===== config.mk =====
export PLATFORM = ihp-sg13g2
export DESIGN_NAME = ldpc_decode_scheduler
export DESIGN_NICKNAME = d
export VERILOG_FILES = /design/src/rtl/ldpc_decode_scheduler.sv
export SDC_FILE = /design/constraint.sdc
export NUM_CORES = 1
export LEC_CHECK = 0
export BUFFER_PORTS_ARGS = -buffer_cell sg13g2_buf_2
export CAP_MARGIN = 10
export CORE_AREA = 22 22 85 88
export DETAILED_ROUTE_END_ITERATION = 7
export DIE_AREA = 0 0 107 110
export PLACE_DENSITY = 0.69
export SYNTH_ARGS = -nofsm -noshare
export SYNTH_HDL_FRONTEND = slang
export SYNTH_SLANG_ARGS = --single-unit

===== constraint.sdc =====
create_clock -name clk -period 1.6 [get_ports clk]
set_clock_uncertainty 0.15 [all_clocks]
set_input_delay 0.16 -clock clk [delete_from_list [all_inputs] [get_ports clk]]
set_output_delay 0.16 -clock clk [all_outputs]
set_load 0.05 [all_outputs]

===== src/rtl/ldpc_decode_scheduler.sv =====
`default_nettype none
// ============================================================================
// Module      : ldpc_decode_scheduler
// Description : Sequencer for the LDPC decoder core. It loads LLRs, runs
//               alternating CN/VN sweeps with a syndrome check after each,
//               then streams the hard decisions out.
// Revision    : 1.0 - initial release
// ============================================================================
module ldpc_decode_scheduler #(
  parameter int LOG2N    = 4,
  parameter int N        = 12,
  parameter int M        = 6,
  parameter int LOG2ITER = 5,
  parameter int MAX_ITER = 20
) (
  input  logic                clk,
  input  logic                rst,
  input  logic                start,
  input  logic                abort,
  input  logic                in_valid,
  output logic                in_ready,
  output logic                llr_wr_en,
  output logic                cn_en,
  output logic                vn_en,
  output logic [LOG2N-1:0]    addr,
  input  logic                syndrome_zero,
  output logic                out_valid,
  input  logic                out_ready,
  output logic [2:0]          phase,
  output logic [LOG2ITER-1:0] iter_count,
  output logic                converged,
  output logic                busy,
  output logic                done
);

  typedef enum logic [2:0] {
    PH_IDLE = 3'd0,
    PH_LOAD = 3'd1,
    PH_CN   = 3'd2,
    PH_VN   = 3'd3,
    PH_CHK  = 3'd4,
    PH_OUT  = 3'd5
  } phase_e;

  localparam logic [LOG2N-1:0]    c_last_n    = LOG2N'(N - 1);
  localparam logic [LOG2N-1:0]    c_last_m    = LOG2N'(M - 1);
  localparam logic [LOG2ITER-1:0] c_last_iter = LOG2ITER'(MAX_ITER - 1);

  phase_e              state_q, state_d;
  logic [LOG2N-1:0]    cnt_q, cnt_d;
  logic [LOG2ITER-1:0] iter_q, iter_d;
  logic                conv_q, conv_d;
  logic                done_q, done_d;

  always_ff @(posedge clk) begin
    if (rst) begin
      state_q <= PH_IDLE;
      cnt_q   <= '0;
      iter_q  <= '0;
      conv_q  <= 1'b0;
      done_q  <= 1'b0;
    end else begin
      state_q <= state_d;
      cnt_q   <= cnt_d;
      iter_q  <= iter_d;
      conv_q  <= conv_d;
      done_q  <= done_d;
    end
  end

  always_comb begin
    state_d = state_q;
    cnt_d   = cnt_q;
    iter_d  = iter_q;
    conv_d  = conv_q;
    done_d  = 1'b0;
    case (state_q)
      PH_IDLE: begin
        if (start) begin
          state_d = PH_LOAD;
          cnt_d   = '0;
          iter_d  = '0;
          conv_d  = 1'b0;
        end
      end
      PH_LOAD: begin
        if (in_valid) begin
          if (cnt_q == c_last_n) begin
            state_d = PH_CN;
            cnt_d   = '0;
          end else begin
            cnt_d = cnt_q + LOG2N'(1);
          end
        end
      end
      PH_CN: begin
        if (cnt_q == c_last_m) begin
          state_d = PH_VN;
          cnt_d   = '0;
        end else begin
          cnt_d = cnt_q + LOG2N'(1);
        end
      end
      PH_VN: begin
        if (cnt_q == c_last_n) begin
          state_d = PH_CHK;
          cnt_d   = '0;
        end else begin
          cnt_d = cnt_q + LOG2N'(1);
        end
      end
      PH_CHK: begin
        cnt_d  = '0;
        iter_d = iter_q + LOG2ITER'(1);
        // Convergence wins even on the last permitted iteration.
        if (syndrome_zero) begin
          conv_d  = 1'b1;
          state_d = PH_OUT;
        end else if (iter_q == c_last_iter) begin
          conv_d  = 1'b0;
          state_d = PH_OUT;
        end else begin
          state_d = PH_CN;
        end
      end
      PH_OUT: begin
        if (out_ready) begin
          if (cnt_q == c_last_n) begin
            state_d = PH_IDLE;
            cnt_d   = '0;
            done_d  = 1'b1;
          end else begin
            cnt_d = cnt_q + LOG2N'(1);
          end
        end
      end
      default: state_d = PH_IDLE;
    endcase
    // Abort abandons the codeword but keeps the result registers frozen.
    if (abort && (state_q != PH_IDLE)) begin
      state_d = PH_IDLE;
      cnt_d   = '0;
      iter_d  = iter_q;
      conv_d  = conv_q;
      done_d  = 1'b0;
    end
  end

  assign phase      = state_q;
  assign in_ready   = (state_q == PH_LOAD);
  assign cn_en      = (state_q == PH_CN);
  assign vn_en      = (state_q == PH_VN);
  assign out_valid  = (state_q == PH_OUT);
  assign busy       = (state_q != PH_IDLE);
  assign addr       = (state_q == PH_CHK) ? '0 : cnt_q;
  assign llr_wr_en  = in_valid & in_ready;
  assign iter_count = iter_q;
  assign converged  = conv_q;
  assign done       = done_q;

endmodule
`default_nettype wire


### Word level (Yosys, flattened, before mapping)

Cells that the tools add are included.

* $add $sub $neg: 2
* multipliers: 0
* div/mod/pow operators: 0
* $lt $le $gt $ge: 0
* equality and inequality tests: 16
* shift operators: 0
* multiplexer cells: 24
* bitwise logic cells: 4
* reductions and logical operators: 11

Operators with widths (number)
* $mux W3: 9
* $mux W4: 6
* $pmux W4 S6: 1
* $pmux W3 S6: 1
* $ne A2 B1 Y1 const B: 5
* $pmux W5 S2: 1
* $reduce_and A4 Y1: 2
* $reduce_and A7 Y1: 1
* $eq A3 B2 Y1 const B: 2
* $eq A3 B3 Y1 const B: 2
* $reduce_bool A6 Y1: 1
* $add A5 B1 Y5 const B: 1
* $eq A5 B5 Y1 const B: 1
* $mux W5: 1
* $add A4 B1 Y4 const B: 1
* $eq A4 B3 Y1 const B: 1
* $eq A4 B4 Y1 const B: 1
* $mux W1: 4
* $ne A2 B2 Y1 const B: 2
* $reduce_or A4 Y1: 1
* $eq A3 B1 Y1 const B: 1
* $logic_not A3 Y1: 1
* $ne A3 B3 Y1 const B: 1
* $not A1 Y1: 3
* 7 further kinds: 7

* register bits after elaboration: 14
* bits in latches: 0
* memory bits (writable): 0
* memory bits (read-only): 0
* input port bits: 7
* output and inout port bits: 20
* logic and storage cells: 62
* memories: 0

### Longest topological paths before layout

Gate-level depths: netlist of run 1.

* word-level depth: 4
* gate-level depth with buffers: 7
* gate-level depth less buffers: 5

### Worst setup path after synthesis of run 1

No wires, ideal clock.

* path kind: flip-flop to flip-flop
* from: reg state_q[1] (netlist: phase[1])
* to: reg cnt_q[2]
* setup time: 0.131 ns
* data arrival time: 1.148 ns
* required time: 1.319 ns
* setup slack: 0.171 ns
* stages on the path, launching flop included: 7
* buffers on the path: 1
* clock period less this slack: 1.429 ns
* path through: dfrbpq_1 -> buf_2 -> or3_1 -> a21o_1 -> a21oi_1 -> o21ai_1 -> o21ai_1

* cells in the longest elaborated chain, start to end: 3
* elaborated cells on any way between the ends: 15
* those cells by class: 8 x eq/ne; 1 x mux; 6 x reduce/logical

RTL lines
* start: declaration: RTL line 49 `phase_e state_q, state_d;`
* start signal: assignment: RTL line 63 `state_q <= state_d;`
* $reduce_bool A3 Y1
* named net busy: RTL line 32 `output logic busy,`
* $logic_and A1 B1 Y1: RTL line 140 `if (abort && (state_q != PH_IDLE)) begin`
* $reduce_or A2 Y1 (no source line)
* end signal: assignment: RTL line 64 `cnt_q <= cnt_d;`
* end: declaration: RTL line 50 `logic [LOG2N-1:0] cnt_q, cnt_d;`

The timed path passes the listed nets, and every way through them passes these cells.
A chain may end at the register's enable or synchronous reset.

### Worst setup path in the final report of run 1

* from: reg state_q[1] (netlist: phase[1])
* to: out addr[0]

* cells in the longest elaborated chain, start to end: 2

RTL lines
* $eq A3 B3 Y1: RTL line 155 `assign addr = (state_q == PH_CHK) ? '0 : cnt_q;`
* $mux W4: RTL line 155
* end: declaration: RTL line 25 `output logic [LOG2N-1:0] addr,`

Every way passes these cells.

==> results of run 1 <==
==> logic make-up (layout without fill, tap and decap cells) <==
kind of cell	after synthesis	in the layout	synth area share (%)
DFF	14	14	39.22
other	1	14	0.4150
buffers and inverters	10	43	4.046
and+or+nand+nor	63	63	33.30
muxes	4	4	4.253
AOI/OAI and AO/OA	33	33	18.77
==> cell usage after synthesis <==
library cell  number  share of area, %
a21o_1             3               2.2
a21oi_1           11               5.7
a221oi_1           2               1.7
a22oi_1            4               2.5
and2_1             9               4.7
and4_1             2               1.7
buf_1              1              0.41
buf_2              4               2.1
dfrbpq_1          14                39
inv_1              5               1.6
mux2_1             3               3.1
mux2_2             1               1.1
nand2_1            6               2.5
nand2b_1           5               2.6
nand3_1            2               1.0
nand3b_1           1              0.73
nand4_1            4               2.5
nor2_1            15               6.2
nor2b_1            5               2.6
nor2b_2            1              0.73
nor3_1             3               1.6
nor3_2             1              0.93
nor4_1             3               1.9
o21ai_1           13               6.7
or2_1              3               1.6
or3_1              3               2.2
tiehi              1              0.41
==> worst register-to-register path, stage by stage (launching register included) <==
cell	delay (ps)
dfrbpq_1	280
nand3b_1	170
nor3_2	210
nor2_1	90
a221oi_1	190
mux2_1	190
==> cells in the final DEF, fill, tap and decap left out <==
master    instances
nor2b_1           5
nand4_1           4
or3_1             3
buf_1             8
inv_1             5
nor2b_2           1
a221oi_1          2
mux2_2            1
tiehi            14
mux2_1            3
o21ai_1          13
nand2b_1          5
nor3_2            1
or2_1             3
a21oi_1          11
nor4_1            3
nand3_1           2
nand2_1           6
nor3_1            3
nor2_1           15
buf_2            30
and4_1            2
dfrbpq_1         14
and2_1            9
a22oi_1           4
a21o_1            3
nand3b_1          1
==> power groups by stage <==
stage	registers (mW)	logic [mW]	clock network [mW]
floorplan	0.524	0.169	0
global placement	0.508	0.254	0
detailed placement	0.509	0.254	0
CTS	0.496	0.255	0.120
global route	0.497	0.272	0.130
finish	0.497	0.253	0.111
==> final cells by class <==
class / count / area share, %
Multi-Input combinational cell: 100 / 46.25
Sequential cell: 14 / 32.20
Timing Repair Buffer: 35 / 14.22
Tie cell: 14 / 4.770
Clock buffer: 3 / 1.278
Inverter: 5 / 1.278
==> state kept, by name (all words and copies together) (netlist names) <==
name	flops
cnt_q	4
converged	1
iter_count	5
phase	3
done	1
==> final timing paths <==
kind / endpoint / slack [ps] / cells after the start
setup / recovery: addr[0] / 150 / 4
hold / removal: done$_SDFF_PP0_ / 20 / 2
setup reg to reg: phase[0]$_SDFFE_PP0P_ / 220 / 5
hold reg to reg: converged$_SDFFE_PP0P_ / 170 / 2
==> routing by layer <==
layer | wire (um) | part of all wire (%) | vias up
Metal5 | 0 | 0 | -
Metal2 | 1957 | 52 | 446
Metal1 | - | - | 535
Metal3 | 1692 | 45 | 19
Metal4 | 81 | 2.2 | 0
==> per-stage QoR <==
| step | cell area (sq um) | cells | worst slack, ps | utilization (%) | power (mW) |
|---|---|---|---|---|---|
| after floorplan | 1843 | 138 | 170.9 | - | 0.6928 |
| after global placement | 2103 | 168 | 237.8 | 52.04 | 0.7626 |
| after detailed placement | 2103 | 168 | 248.2 | 52.04 | 0.7625 |
| after CTS | 2130 | 171 | 118.6 | 52.72 | 0.8702 |
| after global routing | 2130 | 171 | 45.00 | 52.72 | 0.8985 |
| final | 2130 | 171 | 147.4 | 52.72 | 0.8612 |
==> impl_metrics.yaml, run 1 <==
placement:
  port-buffer-count: 26
  routabilityCongestion: 0.5071
  dp_hpwl_um: 3108
clock_tree:
  cts_buffer_depth: 2
  cts_tree: "done"
  clock-root-buffer: "buf_2"
  insertion_delay_ps: 180
  cts.sinks: 14
  clk_pin_slew_ps: 80
  h-tree-depth: 1
  ctsResizeCount: 0
  numCtsBuffers: 3
  hold_buffers: 0
  cts_setup_buffers: 0
route:
  wirelength_um: 3731
  drtAntennaViolNets: 0
  routedWlPerCell_um: 21.82
  drc: 0
  drt_iter0_markers: 23
  via_count: 1000
  avgViaCountPerCell: 5.848
  dr.pass1.iters: 4
layout:
  antenna_cells: 0
  nNetsFinal: 180
  synthToLayoutAreaGrowth_pct: 21.78
  drive_above_1_share_pct: 19.30
  fill_cells: 256
  regArea_sq_um: 685.8
  multi_input_area_sq_um: 985.2
setup_path:
  r2r_start: "cnt_q[0]$_SDFFE_PP0P_"
  slowest_delay_ps: 260
  path_delay_family: "simple AND/OR/NAND/NOR gates"
  critical_path_required_ps: 1290
  crit_buf_inv: 1
  endpoint_kind: "output port"
  crit_path_max_fanout: 7
  worst_ep_arrival_time_ps: 1140
  startpoint_type: "register"
  crit_path_cell_trace: "nor2_1, nand2_1, and2_1, buf_2"
  worstSetupStartpoint: "phase[1]$_SDFFE_PP0P_"
  critPathKind: "register to output port"
  slowest_stage: "dfrbpq_1"
global_route:
  grt_pass1_vias: 1013
  grt_pass1_wl_um: 6033
  busiest_layer: "Metal2"
  grt_util_metal3_pct: 7.484
  metal4_usage_pct: 0
  use_metal2_pct: 11.48
  antenna_found_initial: 0
  grt.total_usage_pct: 4.637
  grt_start_max_net_pins: 9
  grt-ovfl-total: 0
synthesis:
  ys_warn_count: 1
  yosys_register_bits: 14
  ys_types: 27
  syn_inst: 125
  ys_seq_area_share_pct: 39.22
  synth.avg_cell_area_sq_um: 13.99
  syn-cell-area_sq_um: 1749
sta:
  finalCriticalPeriod_ps: 1453
  maxSlewHeadroom_pct: 89.26
  fmaxAchievable_ghz: 0.6884
  maxSlewViolCount: 0
  final.setup.tns_ps: 0
  hold_slack_ps: 21.27
  hold_viol_final: 0
  post-route-period-util_pct: 90.79
  rsz0062_at_grt: "false"
  tightest_slew_ps: 269.2
  finalSetupViolCount: 0
  drv_fanout: 0
hold_path:
  hp-start: "out_ready"
  hp-class: "input port to register"
floorplanning:
  core_sq_um: 4041
  tap_cells: 0
  num_rows: 17
  die_h_um: 110
  die_x_um: 107
  initial_core_util_pct: 43.29
  pin_count: 27
  die_area_sq_um: 11770
power_and_ir_drop:
  power_frac_seq_pct: 57.7
  power.net_switching_mw: 0.2476
  p_clk_share_pct: 12.9
  comb_power_share_pct: 29.4
  irDropWorstVdd_uv: 3115
  p_int_mw: 0.6134
  swShare_pct: 28.76
  power_leakage_nw: 123.7
  powerDensity_nw_per_um2: 404.3
run_status:
  outcome: "finished clean"
job:
  max-cap-violations: 0
Power figures use the tool's default switching activity.
==> run 2, diff against run 1 <==
- CORE_AREA: 22 22 85 88 -> 18 18 81 84
- DIE_AREA: 0 0 107 110 -> 0 0 99 102
==> run 2 against run 1 <==
  * Utilization about the same
  * Sequential power about the same
  * First-iteration DRC count increased to 3.5 times the previous value
  * Register-to-register slack about the same
  * Global-route usage increased by 0.73 points
  * Maximum frequency increased by 0.62%
  * Sequential share of layout area increased by 0.22 points
  * Hold slack got worse by 4.0 ps
  * Count of clock-buffer cells in the layout unchanged
  * Critical path depth unchanged
  * Critical path type unchanged
  * Critical endpoint unchanged
  * Largest cell class unchanged
  * Highest routed layer unchanged
==> impl_metrics.yaml, run 2 (synthesis results as in run 1) <==
layout:
  nNetsFinal: 178
  largest_reg_flops: 5
  final_cell_mix: "buf_2, nor2_1, dfrbpq_1, tiehi, o21ai_1"
  regArea_sq_um: 685.8
  synthToLayoutAreaGrowth_pct: 20.95
  fin_cells: 169
  final_common_cell: "buf_2"
  multi_input_area_sq_um: 985.2
  fill_cells: 253
  drive_above_1_share_pct: 19.53
  antenna_cells: 0
route:
  wirelength_um: 3653
  dr.pass1.iters: 4
  drtAntennaViolNets: 0
  avgViaCountPerCell: 5.959
  routedWlPerCell_um: 21.62
  via_count: 1007
  drt_iter0_markers: 80
  drc: 0
global_route:
  grt_start_max_net_pins: 9
  grt_pass1_wl_um: 6084
  antenna_found_initial: 0
  grt-ovfl-total: 0
  grt_pass1_vias: 1023
  grt.total_usage_pct: 5.371
hold_path:
  hp-class: "input port to register"
sta:
  maxSlewHeadroom_pct: 89.09
  fmaxAchievable_ghz: 0.6927
  final.setup.tns_ps: 0
  maxSlewViolCount: 0
  tightest_slew_ps: 273.7
  drv_fanout: 0
  post-route-period-util_pct: 90.22
  hold_viol_final: 0
  finalSetupViolCount: 0
  finalCriticalPeriod_ps: 1444
  rsz0062_at_grt: "false"
setup_path:
  r2r_start: "cnt_q[0]$_SDFFE_PP0P_"
  critical_path_required_ps: 1290
  critPathKind: "register to output port"
  r2r-end: "phase[0]$_SDFFE_PP0P_"
  worstSetupStartpoint: "phase[1]$_SDFFE_PP0P_"
  r2r_cells: 5
  endpoint_kind: "output port"
  crit_path_max_fanout: 8
  startpoint_type: "register"
  worst_ep_arrival_time_ps: 1130
  endpoint: "addr[0]"
  rrSetupSlack_ps: 220
job:
  max-cap-violations: 0
power_and_ir_drop:
  power_leakage_nw: 122.7
  powerDensity_nw_per_um2: 403.1
  irDropWorstVdd_uv: 2216
clock_tree:
  insertion_delay_ps: 170
  h-tree-depth: 1
  cts_tree: "done"
  cts_setup_buffers: 0
  numCtsBuffers: 3
  cts.sinks: 14
  ctsResizeCount: 0
  hold_buffers: 0
  clock-root-buffer: "buf_2"
  clk_pin_slew_ps: 80
  cts_buffer_depth: 2
placement:
  routabilityCongestion: 0.5062
  dp_hpwl_um: 2990
  port-buffer-count: 26
  dp_cells: 166
floorplanning:
  die_x_um: 99
  num_rows: 17
  pin_count: 27
  core_sq_um: 4010
  initial_core_util_pct: 43.62
  die_area_sq_um: 10100
  die_h_um: 102
  tap_cells: 0
run_status:
  outcome: "finished clean"
==> run 2: changes by cell type in the layout (fill, tap and decap cells not counted) <==
cell | before | now
buf_1 | 8 | 6
==> run 2: cell type report <==
type                    instances  area share [%]
repair buffers                 33           13.64
inverters                       5           1.286
multi-input cells             100           46.57
flip-flops and latches         14           32.42
tie cells                      14           4.803
clock buffers                   3           1.286
==> run 2: worst max-delay path: stages, from the launching register on <==
cell      delay [ps]
dfrbpq_1         260
nor2_1           210
nand2_1          230
and2_1           130
buf_2            130
==> run 2: how the worst min path moves through the flow <==
stage | cells after the start | end | startpoint
floorplan | 1 | done$_SDFF_PP0_ | out_ready
global placement | 2 | cnt_q[2]$_SDFFE_PP0P_ | cnt_q[2]$_SDFFE_PP0P_
detailed placement | 2 | cnt_q[2]$_SDFFE_PP0P_ | cnt_q[2]$_SDFFE_PP0P_
CTS | 2 | done$_SDFF_PP0_ | out_ready
global route | 2 | done$_SDFF_PP0_ | out_ready
finish | 2 | done$_SDFF_PP0_ | out_ready
==> run 2: metal layers <==
metal	GRT usage (%)	vias up	routed length, um
Metal5	0	-	0
Metal4	0	0	145
Metal3	7.395	38	1518
Metal2	14.86	441	1989
Metal1	-	528	-
==> run 2: where the power goes <==
group          switching, mW  total, mW  internal, mW
sequential            0.0119      0.498         0.486
combinational          0.160      0.249        0.0890
clock                 0.0675      0.105        0.0378
==> run 2: metrics by stage <==
| stage | util [%] | power, mW | setup WS (ps) | hold WS (ps) | area (sq um) |
|---|---|---|---|---|---|
| final | 52.76 | 0.8527 | 156.4 | 17.26 | 2116 |
| after global routing | 52.76 | 0.8942 | 25.42 | 6.543 | 2116 |
| after CTS | 52.76 | 0.8604 | 128.7 | 12.01 | 2116 |
| after detailed placement | 52.08 | 0.7593 | 239.1 | 163.1 | 2088 |
| after global placement | 52.08 | 0.7553 | 265.4 | 165.9 | 2088 |
| after floorplan | - | 0.6928 | 170.9 | 103.8 | 1843 |
==> run 3, diff against run 2 <==
- CTS_BUF_LIST: default -> sg13g2_buf_16
==> run 3 against run 2 <==
  * Die area is the same
  * Highest routed layer unchanged
  * Critical endpoint is now phase[0]$_SDFFE_PP0P_
  * Worst setup slack improved by 73 ps
  * Sequential power grew 2%
  * Non-clock buffer count stayed put
==> impl_metrics.yaml, run 3 (synthesis results as in run 1) <==
setup_path:
  critPathKind: "register to register"
  worst_ep_arrival_time_ps: 1220
  path_delay_family: "simple AND/OR/NAND/NOR gates"
  endpoint_kind: "register"
  crit_path_cell_trace: "nand3b_1, nor3_2, nor2_1, a221oi_1, mux2_1"
  slowest_delay_ps: 250
  startpoint_type: "register"
  crit_path_max_fanout: 8
  critical_path_required_ps: 1450
  worstSetupStartpoint: "cnt_q[0]$_SDFFE_PP0P_"
  crit_buf_inv: 0
  r2r_start: "cnt_q[0]$_SDFFE_PP0P_"
  slowest_stage: "dfrbpq_1"
layout:
  final_core_util_pct: 55.48
  drive_above_1_share_pct: 19.53
  largest_reg_flops: 5
  synthToLayoutAreaGrowth_pct: 27.18
  nNetsFinal: 178
  final_cell_mix: "buf_2, nor2_1, dfrbpq_1, tiehi, o21ai_1"
  antenna_cells: 0
  final_common_cell: "buf_2"
route:
  wirelength_um: 3707
  drtAntennaViolNets: 0
  drc: 0
  avgViaCountPerCell: 5.988
  routedWlPerCell_um: 21.93
  wl_metal3_um: 1532
  via_count: 1012
  dr.pass1.iters: 4
  metal4_wirelength_um: 134
  drt_iter0_markers: 72
  metal2_length_um: 2040
placement:
  port-buffer-count: 26
  routabilityCongestion: 0.5062
  dp_hpwl_um: 2990
run_status:
  outcome: "finished clean"
hold_path:
  hp-class: "input port to register"
  hp-start: "out_ready"
global_route:
  grt_pass1_vias: 1022
  grt_start_max_net_pins: 9
  grt-ovfl-total: 0
  grt_pass1_wl_um: 6177
  grt.total_usage_pct: 5.601
  antenna_found_initial: 0
power_and_ir_drop:
  comb_power_share_pct: 22.2
  power_leakage_nw: 119.6
  powerDensity_nw_per_um2: 505.6
  p_int_mw: 0.8552
  power.net_switching_mw: 0.2694
  p_clk_share_pct: 32.8
  power_frac_seq_pct: 45.0
  irDropWorstVdd_uv: 3700
  swShare_pct: 23.96
sta:
  final.setup.tns_ps: 0
  fmaxAchievable_ghz: 0.7298
  maxSlewViolCount: 0
  drv_fanout: 0
  hold_viol_final: 0
  finalCriticalPeriod_ps: 1370
  tightest_slew_ps: 271.8
  rsz0062_at_grt: "false"
  maxSlewHeadroom_pct: 89.16
  finalSetupViolCount: 0
  post-route-period-util_pct: 85.64
clock_tree:
  ctsResizeCount: 0
  clk_pin_slew_ps: 20
  clock-root-buffer: "buf_16"
  cts_buffer_depth: 2
  hold_buffers: 0
  insertion_delay_ps: 120
  cts_setup_buffers: 0
  h-tree-depth: 1
  numCtsBuffers: 3
  cts_tree: "done"
  cts.sinks: 14
floorplanning:
  initial_core_util_pct: 43.62
  tap_cells: 0
  die_x_um: 99
  die_h_um: 102
  die_area_sq_um: 10100
  num_rows: 17
  core_sq_um: 4010
  pin_count: 27
job:
  max-cap-violations: 0
==> run 3: cell types whose count changed in the layout (fill, tap and decap cells not counted) <==
cell    delta
buf_16     +3
buf_2      -3
==> run 3: path summary, 6_finish.rpt <==
path	end	slack [ps]	cells after the start
worst max-delay path	phase[0]$_SDFFE_PP0P_	230	5
worst min-delay path	done$_SDFF_PP0_	70	2
worst max register to register	phase[0]$_SDFFE_PP0P_	230	5
worst min register to register	cnt_q[2]$_SDFFE_PP0P_	170	2
==> run 3: routing by layer <==
layer,GRT usage [%],part of all wire [%],vias up
Metal4,0,3.6,0
Metal3,7.804,41,30
Metal5,0,0,-
Metal2,15.37,55,455
Metal1,-,-,527
==> run 3: power by group through the flow <==
| stage | clock network, mW | logic [mW] | registers, mW |
|---|---|---|---|
| 3_5_place_dp | 0 | 0.250 | 0.510 |
| 6_report | 0.369 | 0.250 | 0.506 |
| 5_1_grt | 0.391 | 0.275 | 0.507 |
| 2_1_floorplan | 0 | 0.169 | 0.524 |
| 4_1_cts | 0.376 | 0.251 | 0.506 |
| 3_3_place_gp | 0 | 0.246 | 0.509 |
==> run 3: worst register-to-register path, delay by kind of cell, from the launching register on <==
kind	cells	stage delay, ps
compound gates	1	180
simple gates	3	480
mux	1	190
flops	1	250
==> run 3: area by class of cell <==
class                      instances  area (sq um)
multi-input combinational        100         985.2
inverter                           5         27.22
fill                             244          1785
clock buffer                       3         136.1
sequential                        14         685.8
timing repair buffer              33         288.5
tie                               14         101.6
==> run 3: through the flow <==
stage               std cells  power, mW  setup WS [ps]  cell area, sq um  hold WS (ps)
floorplan                 138     0.6928          170.9              1843         103.8
global placement          166     0.7553          265.4              2088         165.9
detailed placement        166     0.7593          239.1              2088         163.1
CTS                       169      1.133          211.4              2224         70.07
global route              169      1.173          113.0              2224         74.60
finish                    169      1.125          229.8              2224         73.30
